File: src/rtl/team_07_wb_stream_bridge_if.sv
// ---------------------------------------------------------------------------
// team_07_wb_stream_bridge_if
//   Signal bundle for the team_07 Wishbone/stream bridge.
//   Carries the Wishbone classic slave port (plus active-low chip select),
//   the level interrupt, the TX stream towards the core and the RX stream
//   coming back from the core.
//
//   slave  modport : the bridge's view (bus inputs in, ack/data/irq out,
//                    drives TX stream, accepts RX stream)
//   master modport : the bus master / core side view (test environment)
// ---------------------------------------------------------------------------
interface team_07_wb_stream_bridge_if #(
  parameter int unsigned DW = 32
);
  // Wishbone classic slave port
  logic          ncs;
  logic [31:0]   adr_i;
  logic [31:0]   dat_i;
  logic [3:0]    sel_i;
  logic          cyc_i;
  logic          stb_i;
  logic          we_i;
  logic          ack_o;
  logic [31:0]   dat_o;
  // Interrupt towards the management core
  logic          irq_o;
  // TX stream: bridge -> core
  logic [DW-1:0] tx_data_o;
  logic          tx_valid_o;
  logic          tx_ready_i;
  // RX stream: core -> bridge
  logic [DW-1:0] rx_data_i;
  logic          rx_valid_i;
  logic          rx_ready_o;

  modport slave (
    input  ncs, adr_i, dat_i, sel_i, cyc_i, stb_i, we_i,
    output ack_o, dat_o, irq_o,
    output tx_data_o, tx_valid_o,
    input  tx_ready_i,
    input  rx_data_i, rx_valid_i,
    output rx_ready_o
  );

  modport master (
    output ncs, adr_i, dat_i, sel_i, cyc_i, stb_i, we_i,
    input  ack_o, dat_o, irq_o,
    input  tx_data_o, tx_valid_o,
    output tx_ready_i,
    output rx_data_i, rx_valid_i,
    input  rx_ready_o
  );
endinterface

File: src/rtl/team_07_wb_stream_bridge.sv
// ---------------------------------------------------------------------------
// team_07_wb_stream_bridge
//   Wishbone classic slave that bridges the management bus to the team_07
//   core. Bus writes to DATA are queued in a TX FIFO that is drained to the
//   core over a valid/ready stream; words from the core are queued in an RX
//   FIFO and popped by bus reads of DATA. STAT/CTRL/FLAG registers and a
//   level interrupt allow polling or interrupt-driven operation.
//
//   Register window (16 bytes at BASE_ADDR):
//     0x0 DATA  W: push to TX (full byte select only)  R: pop RX (0 + UNF if empty)
//     0x4 STAT  R: {16'b0, rx_cnt, tx_cnt}
//     0x8 CTRL  [0]EN [1]TX_IE [2]RX_IE, write bit 3 = FLUSH (self-clearing)
//     0xC FLAG  [0]OVF [1]UNF sticky, write-1-to-clear
//
// Ports
//   clk_i : clock
//   rst_i : asynchronous active-high reset
//   bus   : team_07_wb_stream_bridge_if.slave (Wishbone, irq, TX/RX streams)
// ---------------------------------------------------------------------------
module team_07_wb_stream_bridge #(
  parameter logic [31:0] BASE_ADDR = 32'h3000_0000,
  parameter int unsigned DEPTH     = 8,
  parameter int unsigned DW        = 32
) (
  input  logic                     clk_i,
  input  logic                     rst_i,
  team_07_wb_stream_bridge_if.slave bus
);

  localparam int unsigned AW = $clog2(DEPTH);
  localparam int unsigned CW = AW + 1;

  localparam logic [3:0]    OFF_DATA = 4'h0;
  localparam logic [3:0]    OFF_STAT = 4'h4;
  localparam logic [3:0]    OFF_CTRL = 4'h8;
  localparam logic [3:0]    OFF_FLAG = 4'hC;
  localparam logic [CW-1:0] CNT_FULL = CW'(DEPTH);
  localparam logic [CW-1:0] CNT_ZERO = {CW{1'b0}};
  localparam logic [AW-1:0] PTR_ZERO = {AW{1'b0}};

  // -------------------------------------------------------------------------
  // State
  // -------------------------------------------------------------------------
  // Transaction captured at request time, consumed in the ack cycle
  logic          ack_q,  ack_d;
  logic [3:0]    off_q,  off_d;
  logic          we_q,   we_d;
  logic [3:0]    sel_q,  sel_d;
  logic [31:0]   wdat_q, wdat_d;

  // Control and sticky status
  logic          en_q,    en_d;
  logic          tx_ie_q, tx_ie_d;
  logic          rx_ie_q, rx_ie_d;
  logic          ovf_q,   ovf_d;
  logic          unf_q,   unf_d;
  logic          irq_q,   irq_d;

  // FIFO bookkeeping
  logic [AW-1:0] tx_wp_q,  tx_wp_d;
  logic [AW-1:0] tx_rp_q,  tx_rp_d;
  logic [CW-1:0] tx_cnt_q, tx_cnt_d;
  logic [AW-1:0] rx_wp_q,  rx_wp_d;
  logic [AW-1:0] rx_rp_q,  rx_rp_d;
  logic [CW-1:0] rx_cnt_q, rx_cnt_d;

  // FIFO storage (contents are don't-care outside the valid window)
  logic [DW-1:0] tx_mem_q [DEPTH];
  logic [DW-1:0] rx_mem_q [DEPTH];

  // -------------------------------------------------------------------------
  // Combinational events
  // -------------------------------------------------------------------------
  logic          req_s;
  logic          tx_empty_s, tx_full_s;
  logic          rx_empty_s, rx_full_s;
  logic          data_wr_s, data_rd_s;
  logic          ctrl_wr_s, flag_wr_s, flush_s;
  logic          tx_push_s, tx_pop_s;
  logic          rx_push_s, rx_pop_s;
  logic          ovf_set_s, unf_set_s;
  logic [31:0]   rdata_s;
  logic [DW-1:0] tx_head_s;

  // Qualify a new bus request and latch what it asks for.
  // ack_q in the request term blocks back-to-back acks and prevents a request
  // held through its ack from being served twice.
  always_comb begin
    req_s = bus.cyc_i & bus.stb_i & ~bus.ncs & ~ack_q &
            (bus.adr_i[31:4] == BASE_ADDR[31:4]);
    ack_d = req_s;
    if (req_s) begin
      off_d  = bus.adr_i[3:0];
      we_d   = bus.we_i;
      sel_d  = bus.sel_i;
      wdat_d = bus.dat_i;
    end else begin
      off_d  = off_q;
      we_d   = we_q;
      sel_d  = sel_q;
      wdat_d = wdat_q;
    end
  end

  // Decode the acknowledged access and the stream handshakes into FIFO events.
  always_comb begin
    tx_empty_s = (tx_cnt_q == CNT_ZERO);
    tx_full_s  = (tx_cnt_q == CNT_FULL);
    rx_empty_s = (rx_cnt_q == CNT_ZERO);
    rx_full_s  = (rx_cnt_q == CNT_FULL);

    data_wr_s  = ack_q & we_q  & (off_q == OFF_DATA) & (sel_q == 4'hF);
    data_rd_s  = ack_q & ~we_q & (off_q == OFF_DATA);
    ctrl_wr_s  = ack_q & we_q  & (off_q == OFF_CTRL);
    flag_wr_s  = ack_q & we_q  & (off_q == OFF_FLAG);
    flush_s    = ctrl_wr_s & wdat_q[3];

    tx_pop_s   = en_q & ~tx_empty_s & bus.tx_ready_i;
    // A pop in the same cycle frees the slot, so a full FIFO still accepts.
    tx_push_s  = data_wr_s & (~tx_full_s | tx_pop_s);
    ovf_set_s  = data_wr_s & tx_full_s & ~tx_pop_s;

    rx_push_s  = bus.rx_valid_i & ~rx_full_s;
    // The emptiness check uses the current count: a word arriving from the
    // core in the same cycle is kept, not handed to this read.
    rx_pop_s   = data_rd_s & ~rx_empty_s;
    unf_set_s  = data_rd_s & rx_empty_s;
  end

  // Next pointers and counts; FLUSH overrides any stream activity.
  always_comb begin
    if (flush_s) begin
      tx_wp_d  = PTR_ZERO;
      tx_rp_d  = PTR_ZERO;
      tx_cnt_d = CNT_ZERO;
      rx_wp_d  = PTR_ZERO;
      rx_rp_d  = PTR_ZERO;
      rx_cnt_d = CNT_ZERO;
    end else begin
      tx_wp_d  = tx_wp_q + AW'(tx_push_s);
      tx_rp_d  = tx_rp_q + AW'(tx_pop_s);
      tx_cnt_d = tx_cnt_q + CW'(tx_push_s) - CW'(tx_pop_s);
      rx_wp_d  = rx_wp_q + AW'(rx_push_s);
      rx_rp_d  = rx_rp_q + AW'(rx_pop_s);
      rx_cnt_d = rx_cnt_q + CW'(rx_push_s) - CW'(rx_pop_s);
    end
  end

  // CTRL register update.
  always_comb begin
    if (ctrl_wr_s) begin
      en_d    = wdat_q[0];
      tx_ie_d = wdat_q[1];
      rx_ie_d = wdat_q[2];
    end else begin
      en_d    = en_q;
      tx_ie_d = tx_ie_q;
      rx_ie_d = rx_ie_q;
    end
  end

  // Sticky flags: a set event beats a write-1-to-clear in the same cycle.
  always_comb begin
    if (ovf_set_s) begin
      ovf_d = 1'b1;
    end else if (flag_wr_s && wdat_q[0]) begin
      ovf_d = 1'b0;
    end else begin
      ovf_d = ovf_q;
    end

    if (unf_set_s) begin
      unf_d = 1'b1;
    end else if (flag_wr_s && wdat_q[1]) begin
      unf_d = 1'b0;
    end else begin
      unf_d = unf_q;
    end
  end

  // Interrupt is evaluated on the post-update state so it follows the FIFO
  // levels with exactly one register stage.
  always_comb begin
    irq_d = (tx_ie_d & (tx_cnt_d == CNT_ZERO)) |
            (rx_ie_d & (rx_cnt_d != CNT_ZERO));
  end

  // Read data mux, only driven during the ack cycle of a read.
  always_comb begin
    rdata_s = 32'h0000_0000;
    if (ack_q && !we_q) begin
      case (off_q)
        OFF_DATA: begin
          if (!rx_empty_s) begin
            rdata_s = 32'(rx_mem_q[rx_rp_q]);
          end else begin
            rdata_s = 32'h0000_0000;
          end
        end
        OFF_STAT: rdata_s = {16'h0000, 8'(rx_cnt_q), 8'(tx_cnt_q)};
        OFF_CTRL: rdata_s = {29'h0000_0000, rx_ie_q, tx_ie_q, en_q};
        OFF_FLAG: rdata_s = {30'h0000_0000, unf_q, ovf_q};
        default:  rdata_s = 32'h0000_0000;
      endcase
    end else begin
      rdata_s = 32'h0000_0000;
    end
  end

  // TX head presented to the core, forced to zero when nothing is queued.
  always_comb begin
    if (tx_empty_s) begin
      tx_head_s = {DW{1'b0}};
    end else begin
      tx_head_s = tx_mem_q[tx_rp_q];
    end
  end

  // -------------------------------------------------------------------------
  // Registers
  // -------------------------------------------------------------------------
  // Control, status and FIFO pointer state with asynchronous reset.
  always_ff @(posedge clk_i or posedge rst_i) begin
    if (rst_i) begin
      ack_q    <= 1'b0;
      off_q    <= 4'h0;
      we_q     <= 1'b0;
      sel_q    <= 4'h0;
      wdat_q   <= 32'h0000_0000;
      en_q     <= 1'b0;
      tx_ie_q  <= 1'b0;
      rx_ie_q  <= 1'b0;
      ovf_q    <= 1'b0;
      unf_q    <= 1'b0;
      irq_q    <= 1'b0;
      tx_wp_q  <= PTR_ZERO;
      tx_rp_q  <= PTR_ZERO;
      tx_cnt_q <= CNT_ZERO;
      rx_wp_q  <= PTR_ZERO;
      rx_rp_q  <= PTR_ZERO;
      rx_cnt_q <= CNT_ZERO;
    end else begin
      ack_q    <= ack_d;
      off_q    <= off_d;
      we_q     <= we_d;
      sel_q    <= sel_d;
      wdat_q   <= wdat_d;
      en_q     <= en_d;
      tx_ie_q  <= tx_ie_d;
      rx_ie_q  <= rx_ie_d;
      ovf_q    <= ovf_d;
      unf_q    <= unf_d;
      irq_q    <= irq_d;
      tx_wp_q  <= tx_wp_d;
      tx_rp_q  <= tx_rp_d;
      tx_cnt_q <= tx_cnt_d;
      rx_wp_q  <= rx_wp_d;
      rx_rp_q  <= rx_rp_d;
      rx_cnt_q <= rx_cnt_d;
    end
  end

  // FIFO storage writes; no reset needed since the counts gate every read.
  always_ff @(posedge clk_i) begin
    if (tx_push_s) begin
      tx_mem_q[tx_wp_q] <= wdat_q[DW-1:0];
    end
    if (rx_push_s) begin
      rx_mem_q[rx_wp_q] <= bus.rx_data_i;
    end
  end

  // -------------------------------------------------------------------------
  // Outputs
  // -------------------------------------------------------------------------
  assign bus.ack_o      = ack_q;
  assign bus.dat_o      = rdata_s;
  assign bus.irq_o      = irq_q;
  assign bus.tx_valid_o = en_q & ~tx_empty_s;
  assign bus.tx_data_o  = tx_head_s;
  assign bus.rx_ready_o = ~rx_full_s;

endmodule

File: src/flat_wrapper.sv
// flat-port wrapper written by rule: the top's interface ports become plain ports
module team_07_wb_stream_bridge_flat 
#(
  parameter logic [31:0] BASE_ADDR = 32'h3000_0000,
  parameter int unsigned DEPTH     = 8,
  parameter int unsigned DW        = 32
)
  (clk_i, rst_i, bus_ncs, bus_adr_i, bus_dat_i, bus_sel_i, bus_cyc_i, bus_stb_i, bus_we_i, bus_ack_o, bus_dat_o, bus_irq_o, bus_tx_data_o, bus_tx_valid_o, bus_tx_ready_i, bus_rx_data_i, bus_rx_valid_i, bus_rx_ready_o);
  team_07_wb_stream_bridge_if #(.DW(DW)) bus_i ();
  input  logic clk_i;
  input  logic rst_i;
  input wire logic [$bits(bus_i.ncs)-1:0] bus_ncs;
  input wire logic [$bits(bus_i.adr_i)-1:0] bus_adr_i;
  input wire logic [$bits(bus_i.dat_i)-1:0] bus_dat_i;
  input wire logic [$bits(bus_i.sel_i)-1:0] bus_sel_i;
  input wire logic [$bits(bus_i.cyc_i)-1:0] bus_cyc_i;
  input wire logic [$bits(bus_i.stb_i)-1:0] bus_stb_i;
  input wire logic [$bits(bus_i.we_i)-1:0] bus_we_i;
  output wire logic [$bits(bus_i.ack_o)-1:0] bus_ack_o;
  output wire logic [$bits(bus_i.dat_o)-1:0] bus_dat_o;
  output wire logic [$bits(bus_i.irq_o)-1:0] bus_irq_o;
  output wire logic [$bits(bus_i.tx_data_o)-1:0] bus_tx_data_o;
  output wire logic [$bits(bus_i.tx_valid_o)-1:0] bus_tx_valid_o;
  input wire logic [$bits(bus_i.tx_ready_i)-1:0] bus_tx_ready_i;
  input wire logic [$bits(bus_i.rx_data_i)-1:0] bus_rx_data_i;
  input wire logic [$bits(bus_i.rx_valid_i)-1:0] bus_rx_valid_i;
  output wire logic [$bits(bus_i.rx_ready_o)-1:0] bus_rx_ready_o;
  assign bus_i.ncs = bus_ncs;
  assign bus_i.adr_i = bus_adr_i;
  assign bus_i.dat_i = bus_dat_i;
  assign bus_i.sel_i = bus_sel_i;
  assign bus_i.cyc_i = bus_cyc_i;
  assign bus_i.stb_i = bus_stb_i;
  assign bus_i.we_i = bus_we_i;
  assign bus_ack_o = bus_i.ack_o;
  assign bus_dat_o = bus_i.dat_o;
  assign bus_irq_o = bus_i.irq_o;
  assign bus_tx_data_o = bus_i.tx_data_o;
  assign bus_tx_valid_o = bus_i.tx_valid_o;
  assign bus_i.tx_ready_i = bus_tx_ready_i;
  assign bus_i.rx_data_i = bus_rx_data_i;
  assign bus_i.rx_valid_i = bus_rx_valid_i;
  assign bus_rx_ready_o = bus_i.rx_ready_o;
  team_07_wb_stream_bridge #(.BASE_ADDR(BASE_ADDR), .DEPTH(DEPTH), .DW(DW)) u_core (.clk_i(clk_i), .rst_i(rst_i), .bus(bus_i));
endmodule
File: config.mk
export PLATFORM = ihp-sg13g2
export DESIGN_NAME = team_07_wb_stream_bridge_flat
export DESIGN_NICKNAME = d
export VERILOG_FILES = /design/src/rtl/team_07_wb_stream_bridge_if.sv /design/src/rtl/team_07_wb_stream_bridge.sv /design/src/flat_wrapper.sv
export SDC_FILE = /design/constraint.sdc
export NUM_CORES = 1
export LEC_CHECK = 0
export BUFFER_PORTS_ARGS = -buffer_cell sg13g2_buf_2
export CORE_MARGIN = 35
export CORE_UTILIZATION = 54
export DETAILED_ROUTE_END_ITERATION = 8
export GPL_ROUTABILITY_DRIVEN = 0
export PLACE_DENSITY = 0.81
export SYNTH_ARGS = -nofsm -noshare
export SYNTH_HDL_FRONTEND = slang
export SYNTH_SLANG_ARGS = --single-unit
File: constraint.sdc
create_clock -name clk_i -period 1.95 [get_ports clk_i]
set_clock_uncertainty 0.1 [all_clocks]
set_input_delay 0.39 -clock clk_i [delete_from_list [all_inputs] [get_ports clk_i]]
set_output_delay 0.39 -clock clk_i [all_outputs]
set_load 0.01 [all_outputs]
==> results of run 1 <==
## flip-flops by register name, indices dropped and copies added, names as in the netlist
signal,count
u_core.tx_cnt_q,4
u_core.tx_rp_q,3
u_core.rx_rp_q,3
u_core.en_q,1
u_core.rx_wp_q,3
u_core.rx_ie_q,1
u_core.tx_mem_q,256
u_core.we_q,1
u_core.unf_q,1
u_core.sel_q,4
u_core.wdat_q,32
u_core.off_q,4
u_core.rx_mem_q,256
u_core.tx_wp_q,3
u_core.rx_cnt_q,4
u_core.ovf_q,1
u_core.bus.irq_o,1
u_core.bus.ack_o,1
u_core.tx_ie_q,1
## through the flow
step | hold slack, ps | power, µW
after floorplan | 162 | 23500
after global placement | 175 | 24200
after detailed placement | 184 | 24400
after CTS | 69.7 | 35200
after global routing | 23.1 | 36200
final | 141 | 35300
## worst register-to-register path: cells and delay by family, from the launching register on
family | cells | stage delay [ps]
buffers and inverters | 2 | 290
flip-flops | 1 | 200
multiplexers | 1 | 190
AND/OR/NAND/NOR | 5 | 920
## worst max path at each step
stage,startpoint,endpoint,slack [ps],cells past startpoint
4_1_cts,u_core.rx_rp_q[0],bus_dat_o[27],-50,7
2_1_floorplan,rst_i,u_core.bus.ack_o,60,1
5_1_grt,u_core.off_q[3],bus_dat_o[1],-120,5
6_report,u_core.rx_rp_q[0],bus_dat_o[11],40,7
3_3_place_gp,u_core.off_q[3],bus_dat_o[20],110,8
3_5_place_dp,bus_adr_i[22],u_core.wdat_q[9],90,7
## layout make-up
cell class | count | area [µm²] | share of cell area (%)
clock inverters | 1 | 10.9 | 0.0180
flip-flops and latches | 580 | 28400 | 47.0
inverters | 22 | 122 | 0.201
clock buffers | 97 | 4400 | 7.28
multi-input cells | 1053 | 18700 | 30.9
tie cells | 512 | 3720 | 6.15
repair buffers | 444 | 5120 | 8.47
## kinds of logic (layout without fill, tap and decap cells)
group           Yosys count  count (layout)  synth area share [%]
other cells               1             512                0.0147
mux                     697             697                  30.8
buf+inv                 242             564                  5.16
simple gates            251             251                  4.41
xor+xnor                 11              11                 0.323
compound gates           94              94                  1.82
flops                   580             580                  57.5
## metal layers
| metal | track usage, % | vias to the layer above |
|---|---|---|
| Metal5 | 0 | - |
| Metal4 | 0.0302 | 0 |
| Metal3 | 14.2 | 212 |
| Metal2 | 19.9 | 7804 |
| Metal1 | - | 8475 |
## cells in the mapped netlist (all sizes together)
master	number
or3	4
a21o	4
dfrbpq	580
xor2	2
a221oi	2
mux2	569
a21oi	65
buf	220
mux4	128
nor2b	9
and2	5
nor3	10
nand3	15
nor4	13
and3	4
and4	3
or4	1
o21ai	12
nand4	9
inv	22
xnor2	9
or2	3
nand2	103
nand2b	37
nand3b	1
nor2	34
a22oi	11
tiehi	1
## timing repair
item,4_1_cts,5_1_grt
setup endpoints to repair,62,139
pin swaps,4,20
setup buffers,8,21
cloned,0,0
resized for setup,63,103
## where the power goes
group / total, µW / switching (µW) / internal, µW
Clock: 10800 / 3580 / 7220
Sequential: 20800 / 983 / 19800
Combinational: 3730 / 1330 / 2390
==> results.tsv, run 1 <==
stage	metric	value	unit
status	status	finished with violations	
status	failing checks	fanout limit	
routing	Avg Vias per Cell	6.09	
placed_design	Placed Area	54700	µm²
global_routing	first-pass GRT wire length	137	mm
logic_synthesis	largest area contributor in the netlist	dfrbpq_1	
timing	Max transition margin	82.7	%
floorplan	die width	372	µm
worst_setup_path	crit path DAT	1420	ps
timing	Final Hold Viols	0	
timing	Final period util	97.9	%
routing	uppermost routed layer	Metal4	
logic_synthesis	post-synthesis cell type count	37	
clock_tree	Post-CTS Hold Buffers	0	
final_layout	Non-Filler Instances	2709	
worst_setup_path	Reg2Reg Depth	8	
final_layout	Area Overhead vs Synth	22.4	%
floorplan	die area	139000	µm²
global_routing	largest net degree at the start of global routing	17	
clock_tree	CTS Sinks	580	
worst_setup_path	WP buf/inv	3	
worst_setup_path	crit end category	output pin	
routing	routed wire length	92.8	mm
logic_synthesis	Synth top area share	57.5	%
timing	max-fanout violation count	1	
worst_setup_path	WP data required	1460	ps
worst_setup_path	FF-to-FF setup slack	140	ps
worst_setup_path	critical path's largest stage delay	220	ps
final_layout	layout cell share with drive strength beyond 1	18.1	%
routing	via count	16500	
placed_design	HPWL after DPL	68.6	mm
floorplan	I/O pin cnt	176	
timing	f_max	524	MHz
routing	drt pass-1 iters	5	
logic_synthesis	Synth Register Bits	580	
worst_setup_path	Reg-to-Reg End	u_core.tx_mem_q[2][7]	
global_routing	GRT overflow	0	
timing	final count of pins violating max slew	0	
power_and_ir_drop	Cell Pwr Density	584	nW/µm²
logic_synthesis	Mapped Area	49400	µm²
routing	WL Metal2	49.8	mm
timing	Total Neg Setup Slack	0	ps
min_path	hold endpoint	u_core.wdat_q[2]	
clock_tree	Max H-tree Level	4	
final_layout	commonest non-fill, non-tap cell in the layout	dfrbpq_1	
worst_setup_path	crit path cell chain	buf_8 > buf_16 > mux4_1 > mux2_1 > a22oi_1 > nor2_1 > buf_2	
timing	worst slew pin tran	435	ps
clock_tree	CTS tree	built	
clock_tree	clock latency on the worst-skew pair	350	ps
final_layout	commonest cells after routing, fill and taps aside	dfrbpq_1, mux2_1, tiehi, buf_2, mux4_1	
worst_setup_path	Critical Path Start Type	register	
min_path	HP Class	in -> reg	
floorplan	Die Y	372	µm
placed_design	placed insts	2582	
routing	post-route ant nets	0	
timing	Worst Setup Slack, final	40.3	ps
final_layout	fin nets	2811	
routing	Metal4 wire length	1.09	mm
routing	wire length on Metal3	42.0	mm
final_layout	fill count	3677	
worst_setup_path	reg2reg start	u_core.off_q[3]	
global_routing	antenna violations before repair	0	
floorplan	Core Area	90300	µm²
logic_synthesis	ranking of synthesized cells by area	dfrbpq_1, mux2_1, mux4_1	
min_path	hold path cells	2	
power_and_ir_drop	maximum VDD drop	10.3	mV
floorplan	Tapcells	0	
worst_setup_path	Critical Path Fanout Max	5	
routing	First DRT Iteration DRCs	733	
final_layout	Finished Cell Area	60500	µm²
timing	RSZ-0062 raised after global routing	yes	
final_layout	Util after Layout	67.0	%
timing	Setup violations, final	0	
worst_setup_path	CP top delay family	multiplexers	
clock_tree	Root Driver	buf_16	
timing	Tmin final	1910	ps
global_routing	Total GRT Usage	8.41	%
placed_design	Place WS	94.6	ps
final_layout	Diodes inserted	0	
routing	DR DRC count	0	
worst_setup_path	Slowest-stage cell, CP	dfrbpq_2	
run	# Max-Cap Violations	0	
global_routing	via count of the first global-routing pass	17900	
floorplan	Core Rows	79	
routing	drt wl/cell	34.3	µm
placed_design	PortBufs	175	
logic_synthesis	post-synthesis sequential area ratio	57.5	%
worst_setup_path	Setup CP Type	reg -> out	
floorplan	Initial Util	54.7	%
logic_synthesis	YS warnings	1	
clock_tree	total CTS buffers	90	
logic_synthesis	Synth Instances	1876	
logic_synthesis	Synth Area per Inst	26.3	µm²
clock_tree	Longest Clk Path Bufs	3	
min_path	Hold Crit Start	bus_dat_i[2]	
power_and_ir_drop	leakage power	2.39	µW
clock_tree	clock-pin slew on the worst setup and hold paths	20	ps
Note: power is estimated with default switching activity, not from simulation.
==> inputs of run 2 (changes only) <==
CTS_CLUSTER_DIAMETER = 50   (was not set)
RECOVER_POWER = 100   (was not set)
SLEW_MARGIN = 10   (was not set)
==> run 2 against run 1 <==
The flow finishes with violations (fanout limit, setup timing). Cell area rose by 2.8%. Sequential power barely moved. Critical path depth rose by 2. Die area did not move. Register-to-register slack got worse by 160 ps. Fmax fell by 3.1%. Combinational power barely moved. First-iteration DRC count rose by 6.3%. Via count rose by 2.6%. Final cell count rose by 3.8%. Largest cell class unchanged. Largest power group unchanged. Highest routed layer unchanged.
==> results.tsv, run 2 (synthesis results as in run 1) <==
stage	metric	value	unit	change
power_and_ir_drop	internal power	31000	µW	was 29400 µW
routing	Avg Vias per Cell	6.02		was 6.09
global_routing	via count of the first global-routing pass	18100		was 17900
routing	drt pass-1 iters	4		was 5
clock_tree	CTS Sinks	580		unchanged
clock_tree	Max H-tree Level	4		unchanged
floorplan	die width	372	µm	unchanged
final_layout	Non-Filler Instances	2811		was 2709
power_and_ir_drop	combinational share of power	10.0	%	was 10.6%
floorplan	Initial Util	54.7	%	unchanged
timing	max-fanout violation count	1		unchanged
timing	f_max	507	MHz	was 524 MHz
power_and_ir_drop	Psw	6240	µW	was 5890 µW
clock_tree	clock latency on the worst-skew pair	360	ps	was 350 ps
clock_tree	Longest Clk Path Bufs	3		unchanged
routing	DR DRC count	0		unchanged
timing	Final Hold Viols	0		unchanged
placed_design	placed insts	2582		unchanged
placed_design	HPWL after DPL	68.6	mm	unchanged
clock_tree	clock-pin slew on the worst setup and hold paths	30	ps	was 20 ps
worst_setup_path	Setup CP Type	reg -> reg		was reg -> out
power_and_ir_drop	Net Sw Frac	16.7	%	about the same
floorplan	Core Area	90300	µm²	unchanged
global_routing	first-pass GRT wire length	138	mm	was 137 mm
routing	WL Metal2	51.6	mm	was 49.8 mm
timing	Final period util	101	%	was 97.9%
worst_setup_path	Critical Path Fanout Max	8		was 5
floorplan	Die Y	372	µm	unchanged
power_and_ir_drop	leakage power	2.34	µW	was 2.39 µW
worst_setup_path	CP startpoint	u_core.off_q[0]		was u_core.rx_rp_q[0]
power_and_ir_drop	Cell Pwr Density	599	nW/µm²	was 584 nW/µm²
power_and_ir_drop	maximum VDD drop	17.3	mV	was 10.3 mV
final_layout	Area Overhead vs Synth	25.8	%	was 22.4%
power_and_ir_drop	Clk network pwr share	34.3	%	was 30.6%
routing	First DRT Iteration DRCs	779		was 733
timing	final count of pins violating max slew	0		unchanged
timing	Max transition margin	84.8	%	was 82.7%
routing	drt wl/cell	34.0	µm	was 34.3 µm
global_routing	Total GRT Usage	8.51	%	was 8.41%
power_and_ir_drop	power share of the sequential group	55.7	%	was 58.8%
worst_setup_path	WP data required	2060	ps	was 1460 ps
placed_design	PortBufs	175		unchanged
routing	via count	16900		was 16500
clock_tree	Root Driver	buf_16		unchanged
timing	Tmin final	1970	ps	was 1910 ps
timing	worst slew pin tran	382	ps	was 435 ps
status	failing checks	fanout limit, setup timing		was fanout limit
timing	Worst Setup Slack, final	-20.5	ps	was 40.3 ps
floorplan	Core Rows	79		unchanged
min_path	HP Class	in -> reg		unchanged
global_routing	GRT overflow	0		unchanged
floorplan	I/O pin cnt	176		unchanged
min_path	Hold Crit Start	bus_dat_i[17]		was bus_dat_i[2]
timing	hold_ws	148	ps	was 141 ps
final_layout	commonest non-fill, non-tap cell in the layout	dfrbpq_1		unchanged
timing	Setup violations, final	22		was 0
final_layout	commonest cells after routing, fill and taps aside	dfrbpq_1, mux2_1, tiehi, buf_2, buf_1		was dfrbpq_1, mux2_1, tiehi, buf_2, mux4_1
global_routing	antenna violations before repair	0		unchanged
routing	routed wire length	95.5	mm	was 92.8 mm
global_routing	largest net degree at the start of global routing	17		unchanged
worst_setup_path	crit end category	register		was output pin
worst_setup_path	reg2reg start	u_core.off_q[0]		was u_core.off_q[3]
clock_tree	CTS tree	built		unchanged
status	status	finished with violations		unchanged
power_and_ir_drop	Pwr Total	37200	µW	was 35300 µW
final_layout	fin nets	2868		was 2811
run	# Max-Cap Violations	0		unchanged
worst_setup_path	crit path DAT	2080	ps	was 1420 ps
timing	RSZ-0062 raised after global routing	yes		unchanged
worst_setup_path	Critical Path Start Type	register		unchanged
routing	wire length on Metal3	42.0	mm	about the same
final_layout	layout cell share with drive strength beyond 1	18.1	%	about the same
floorplan	Tapcells	0		unchanged
final_layout	Largest regs	u_core.rx_mem_q x256, u_core.tx_mem_q x256, u_core.wdat_q x32		unchanged
floorplan	die area	139000	µm²	unchanged
clock_tree	total CTS buffers	100		was 90
routing	post-route ant nets	0		unchanged
final_layout	Diodes inserted	0		unchanged
routing	Metal4 wire length	1.89	mm	was 1.09 mm
[run 2: changes by cell type in the layout (fill, tap and decap cells not counted), sizes merged]
| cell | previous run | this run |
|---|---|---|
| buf | 541 | 592 |
| dlygate4sd3 | 0 | 20 |
| inv | 23 | 54 |
[run 2: power groups by stage]
stage                     registers [µW]  clock network (µW)  logic (µW)
after detailed placement           20900                   0        3560
final                              20700               12800        3710
after global placement             20700                   0        3440
after floorplan                    20400                   0        3020
after global routing               20900               13300        4010
after CTS                          20800               12800        3630
[run 2: metal layers]
metal	GRT usage (%)	share of wire, %	up-vias
Metal1	-	-	8644
Metal2	20.4	54	8003
Metal3	14.1	44	280
Metal4	0.115	2.0	0
Metal5	0	0	-
[run 2: cell type report]
cell class / count / area [µm²]
clock buffers: 121 / 5360
clock inverters: 32 / 218
fillers: 3495 / 28100
inverters: 22 / 122
multi-input cells: 1053 / 18700
flip-flops and latches: 580 / 28400
tie cells: 512 / 3720
repair buffers: 491 / 5660
[run 2: path summary, 6_finish.rpt]
check	cells after the start	endpoint	slack (ps)
max in group asynchronous	4	u_core.wdat_q[20]	580
min in group asynchronous	2	u_core.tx_ie_q	480
hold reg to reg	2	u_core.tx_mem_q[5][0]	200
hold / removal	2	u_core.wdat_q[17]	150
setup reg to reg	9	u_core.tx_mem_q[0][19]	-20
setup / recovery	9	u_core.tx_mem_q[0][19]	-20
[run 2: timing repair]
item / in CTS / in global routing
gates resized for setup: 67 / 151
setup buffers: 5 / 53
hold buffers: 0 / 20
cloned: 0 / 0
pin swaps: 4 / 22
endpoints found under the hold margin: 0 / 20
setup endpoints to repair: 61 / 276
[run 2: worst max-delay path: stages (launching register included)]
cell	delay, ps
dfrbpq_1	200
nor4_2	190
buf_1	120
and4_2	210
nand2_1	90
or2_1	170
nor3_1	200
buf_2	240
buf_16	130
mux2_1	160
[run 2: through the flow]
step | instance area (µm²) | TNS [ps] | utilization [%] | setup WS [ps]
5_1_grt | 62200 | -34250 | 68.8 | -261
6_report | 62200 | -197 | 68.8 | -20.5
2_1_floorplan | 53100 | 0 | - | 64.5
3_3_place_gp | 54700 | 0 | 60.5 | 108
3_5_place_dp | 54700 | 0 | 60.5 | 94.6
4_1_cts | 60700 | -152 | 67.2 | -29.1
==> inputs of run 3 (changes only) <==
CORE_UTILIZATION = 60   (was 54)
CTS_BUF_LIST = sg13g2_buf_8   (was not set)
PLACE_DENSITY = 0.85   (was 0.81)
clock period = 2.3 ns   (was 1.95 ns; I/O delays follow)
==> run 3 against run 2 <==
Die area down 8.2%. Sequential power decreased by 15%. Non-clock buffer count shrank 76. Wire length decreased by 8.1%. The flow finishes with violations (fanout limit). Global-route usage up 0.30 points. Setup slack better by 130 ps. Total power is 27% lower. Critical path depth decreased by 1. Clock power down 48%. Highest routed layer unchanged. Clock-buffer cell count is 2 higher. Worst hold slack gained 37 ps. Flip-flop and latch count stayed put. Critical path type is now reg -> out.
==> results.tsv, run 3 (synthesis results as in run 1) <==
stage	metric	value	unit	change
global_routing	GRT overflow	0		unchanged
run	# Max-Cap Violations	0		unchanged
routing	drt wl/cell	32.0	µm	was 34.0 µm
routing	First DRT Iteration DRCs	630		was 779
clock_tree	CTS Sinks	580		unchanged
routing	DR DRC count	0		unchanged
final_layout	Finished Cell Area	57300	µm²	was 62200 µm²
worst_setup_path	crit path cell chain	buf_2 > nor2b_2 > and3_1 > nand2b_1 > buf_2 > buf_2 > a21oi_1 > buf_1		was nor4_2 > buf_1 > and4_2 > nand2_1 > or2_1 > nor3_1 > buf_2 > buf_16 > mux2_1
timing	worst slew pin tran	377	ps	was 382 ps
min_path	hold path cells	2		unchanged
placed_design	PortBufs	175		unchanged
timing	Final period util	95.4	%	
worst_setup_path	Critical Path Fanout Max	8		unchanged
routing	Metal4 wire length	1.10	mm	was 1.89 mm
worst_setup_path	crit end category	output pin		was register
floorplan	Tapcells	0		unchanged
final_layout	Area Overhead vs Synth	15.9	%	was 25.8%
worst_setup_path	Reg-to-Reg End	u_core.tx_mem_q[2][18]		was u_core.tx_mem_q[0][19]
routing	wire length on Metal3	42.1	mm	was 42.0 mm
routing	via count	16400		was 16900
worst_setup_path	Slowest-stage cell, CP	dfrbpq_1		was buf_2
clock_tree	CTS tree	built		unchanged
worst_setup_path	Setup CP Type	reg -> out		was reg -> reg
worst_setup_path	FF-to-FF setup slack	150	ps	was -20 ps
timing	Tmin final	2190	ps	
power_and_ir_drop	maximum VDD drop	10.0	mV	was 17.3 mV
final_layout	Diodes inserted	0		unchanged
timing	hold_ws	185	ps	was 148 ps
worst_setup_path	critical path's largest stage delay	190	ps	was 240 ps
routing	post-route ant nets	0		unchanged
worst_setup_path	reg2reg start	u_core.we_q		was u_core.off_q[0]
power_and_ir_drop	Cell Pwr Density	477	nW/µm²	was 599 nW/µm²
worst_setup_path	WP data required	1740	ps	was 2060 ps
final_layout	Largest regs	u_core.rx_mem_q x256, u_core.tx_mem_q x256, u_core.wdat_q x32		unchanged
clock_tree	clock-pin slew on the worst setup and hold paths	30	ps	about the same
floorplan	I/O pin cnt	176		unchanged
final_layout	fin nets	2793		was 2868
worst_setup_path	Critical Path Start Type	register		unchanged
global_routing	first-pass GRT wire length	133	mm	was 138 mm
floorplan	die width	357	µm	was 372 µm
routing	routed wire length	87.7	mm	was 95.5 mm
timing	max-fanout violation count	1		unchanged
worst_setup_path	crit path DAT	1630	ps	was 2080 ps
status	status	finished with violations		unchanged
clock_tree	Post-CTS Hold Buffers	0		unchanged
min_path	HP Class	in -> reg		unchanged
floorplan	Die Y	357	µm	was 372 µm
clock_tree	Root Driver	buf_8		was buf_16
placed_design	Placed Area	54400	µm²	was 54700 µm²
global_routing	via count of the first global-routing pass	18100		about the same
floorplan	die area	127000	µm²	was 139000 µm²
min_path	Hold Crit Start	bus_dat_i[21]		was bus_dat_i[17]
timing	final count of pins violating max slew	0		unchanged
placed_design	HPWL after DPL	66.8	mm	was 68.6 mm
routing	WL Metal2	44.6	mm	was 51.6 mm
timing	Final Hold Viols	0		unchanged
clock_tree	Longest Clk Path Bufs	3		unchanged
final_layout	commonest non-fill, non-tap cell in the layout	dfrbpq_1		unchanged
routing	Avg Vias per Cell	5.99		was 6.02
clock_tree	Max H-tree Level	4		unchanged
status	failing checks	fanout limit		was fanout limit, setup timing
routing	drt pass-1 iters	5		was 4
worst_setup_path	Most common cell on crit path	buf_2		
final_layout	layout cell share with drive strength beyond 1	11.4	%	was 18.1%
clock_tree	total CTS buffers	101		was 100
final_layout	fill count	3269		was 3495
final_layout	commonest cells after routing, fill and taps aside	dfrbpq_1, mux2_1, tiehi, buf_1, buf_2		was dfrbpq_1, mux2_1, tiehi, buf_2, buf_1
floorplan	Initial Util	60.8	%	was 54.7%
floorplan	Core Rows	75		was 79
clock_tree	clock latency on the worst-skew pair	370	ps	was 360 ps
timing	Setup violations, final	0		was 22
global_routing	largest net degree at the start of global routing	17		unchanged
global_routing	Total GRT Usage	8.81	%	was 8.51%
timing	f_max	456	MHz	
min_path	hold endpoint	u_core.wdat_q[21]		was u_core.wdat_q[17]
global_routing	antenna violations before repair	0		unchanged
worst_setup_path	Reg2Reg Depth	8		was 9
timing	Max transition margin	85.0	%	was 84.8%
floorplan	Core Area	81200	µm²	was 90300 µm²
power_and_ir_drop	leakage power	1.91	µW	was 2.34 µW
## run 3: final cells by class
| cell class | instances | area (µm²) | area share [%] |
|---|---|---|---|
| sequential | 580 | 28400 | 49.6 |
| clock buffer | 123 | 2900 | 5.07 |
| timing repair buffer | 415 | 3440 | 6.00 |
| inverter | 22 | 122 | 0.212 |
| clock inverter | 32 | 230 | 0.402 |
| tie | 512 | 3720 | 6.49 |
| multi-input combinational | 1053 | 18400 | 32.2 |
## run 3: what timing repair did
item,4_1_cts,5_1_grt
setup endpoints to repair,11,40
resized for setup,4,17
pin swaps,1,1
setup buffers,0,2
## run 3: per-layer routing
metal | vias to the layer above | GRT usage, % | part of all wire, %
Metal4 | 0 | 0.0591 | 1.3
Metal1 | 8477 | - | -
Metal3 | 220 | 15.3 | 48
Metal2 | 7707 | 20.3 | 51
Metal5 | - | 0 | 0
## run 3: worst max path at each step
stage / from / end / slack [ps]
CTS: u_core.rx_rp_q[1] / bus_dat_o[25] / 0.04
detailed placement: bus_tx_ready_i / u_core.tx_mem_q[7][0] / 160
floorplan: rst_i / u_core.bus.ack_o / 340
global route: u_core.off_q[2] / bus_dat_o[23] / -20
finish: u_core.off_q[2] / bus_dat_o[23] / 110
global placement: bus_tx_ready_i / u_core.tx_mem_q[4][22] / 300
## run 3: worst max-delay path, delay by kind of cell (launching register included)
kind	cells	cell delay, ps
AO/OA/AOI/OAI	1	150
buffers and inverters	4	600
flip-flops	1	190
AND/OR/NAND/NOR	3	330
## run 3: stage by stage
| step | power [µW] | cells | setup TNS [ps] | util, % | worst slack [ps] |
|---|---|---|---|---|---|
| floorplan | 19900 | 2387 | 0 | - | 344 |
| global placement | 20400 | 2579 | 0 | 66.9 | 296 |
| detailed placement | 20700 | 2580 | 0 | 66.9 | 158 |
| CTS | 27300 | 2735 | 0 | 70.8 | 0.0402 |
| global route | 28100 | 2737 | -30.4 | 70.5 | -23.5 |
| finish | 27300 | 2737 | 0 | 70.5 | 105 |
## run 3: report_power, final
group / switching, µW / internal (µW)
sequential: 820 / 16700
combinational: 1050 / 1970
clock: 2730 / 3990
total: 4600 / 22700
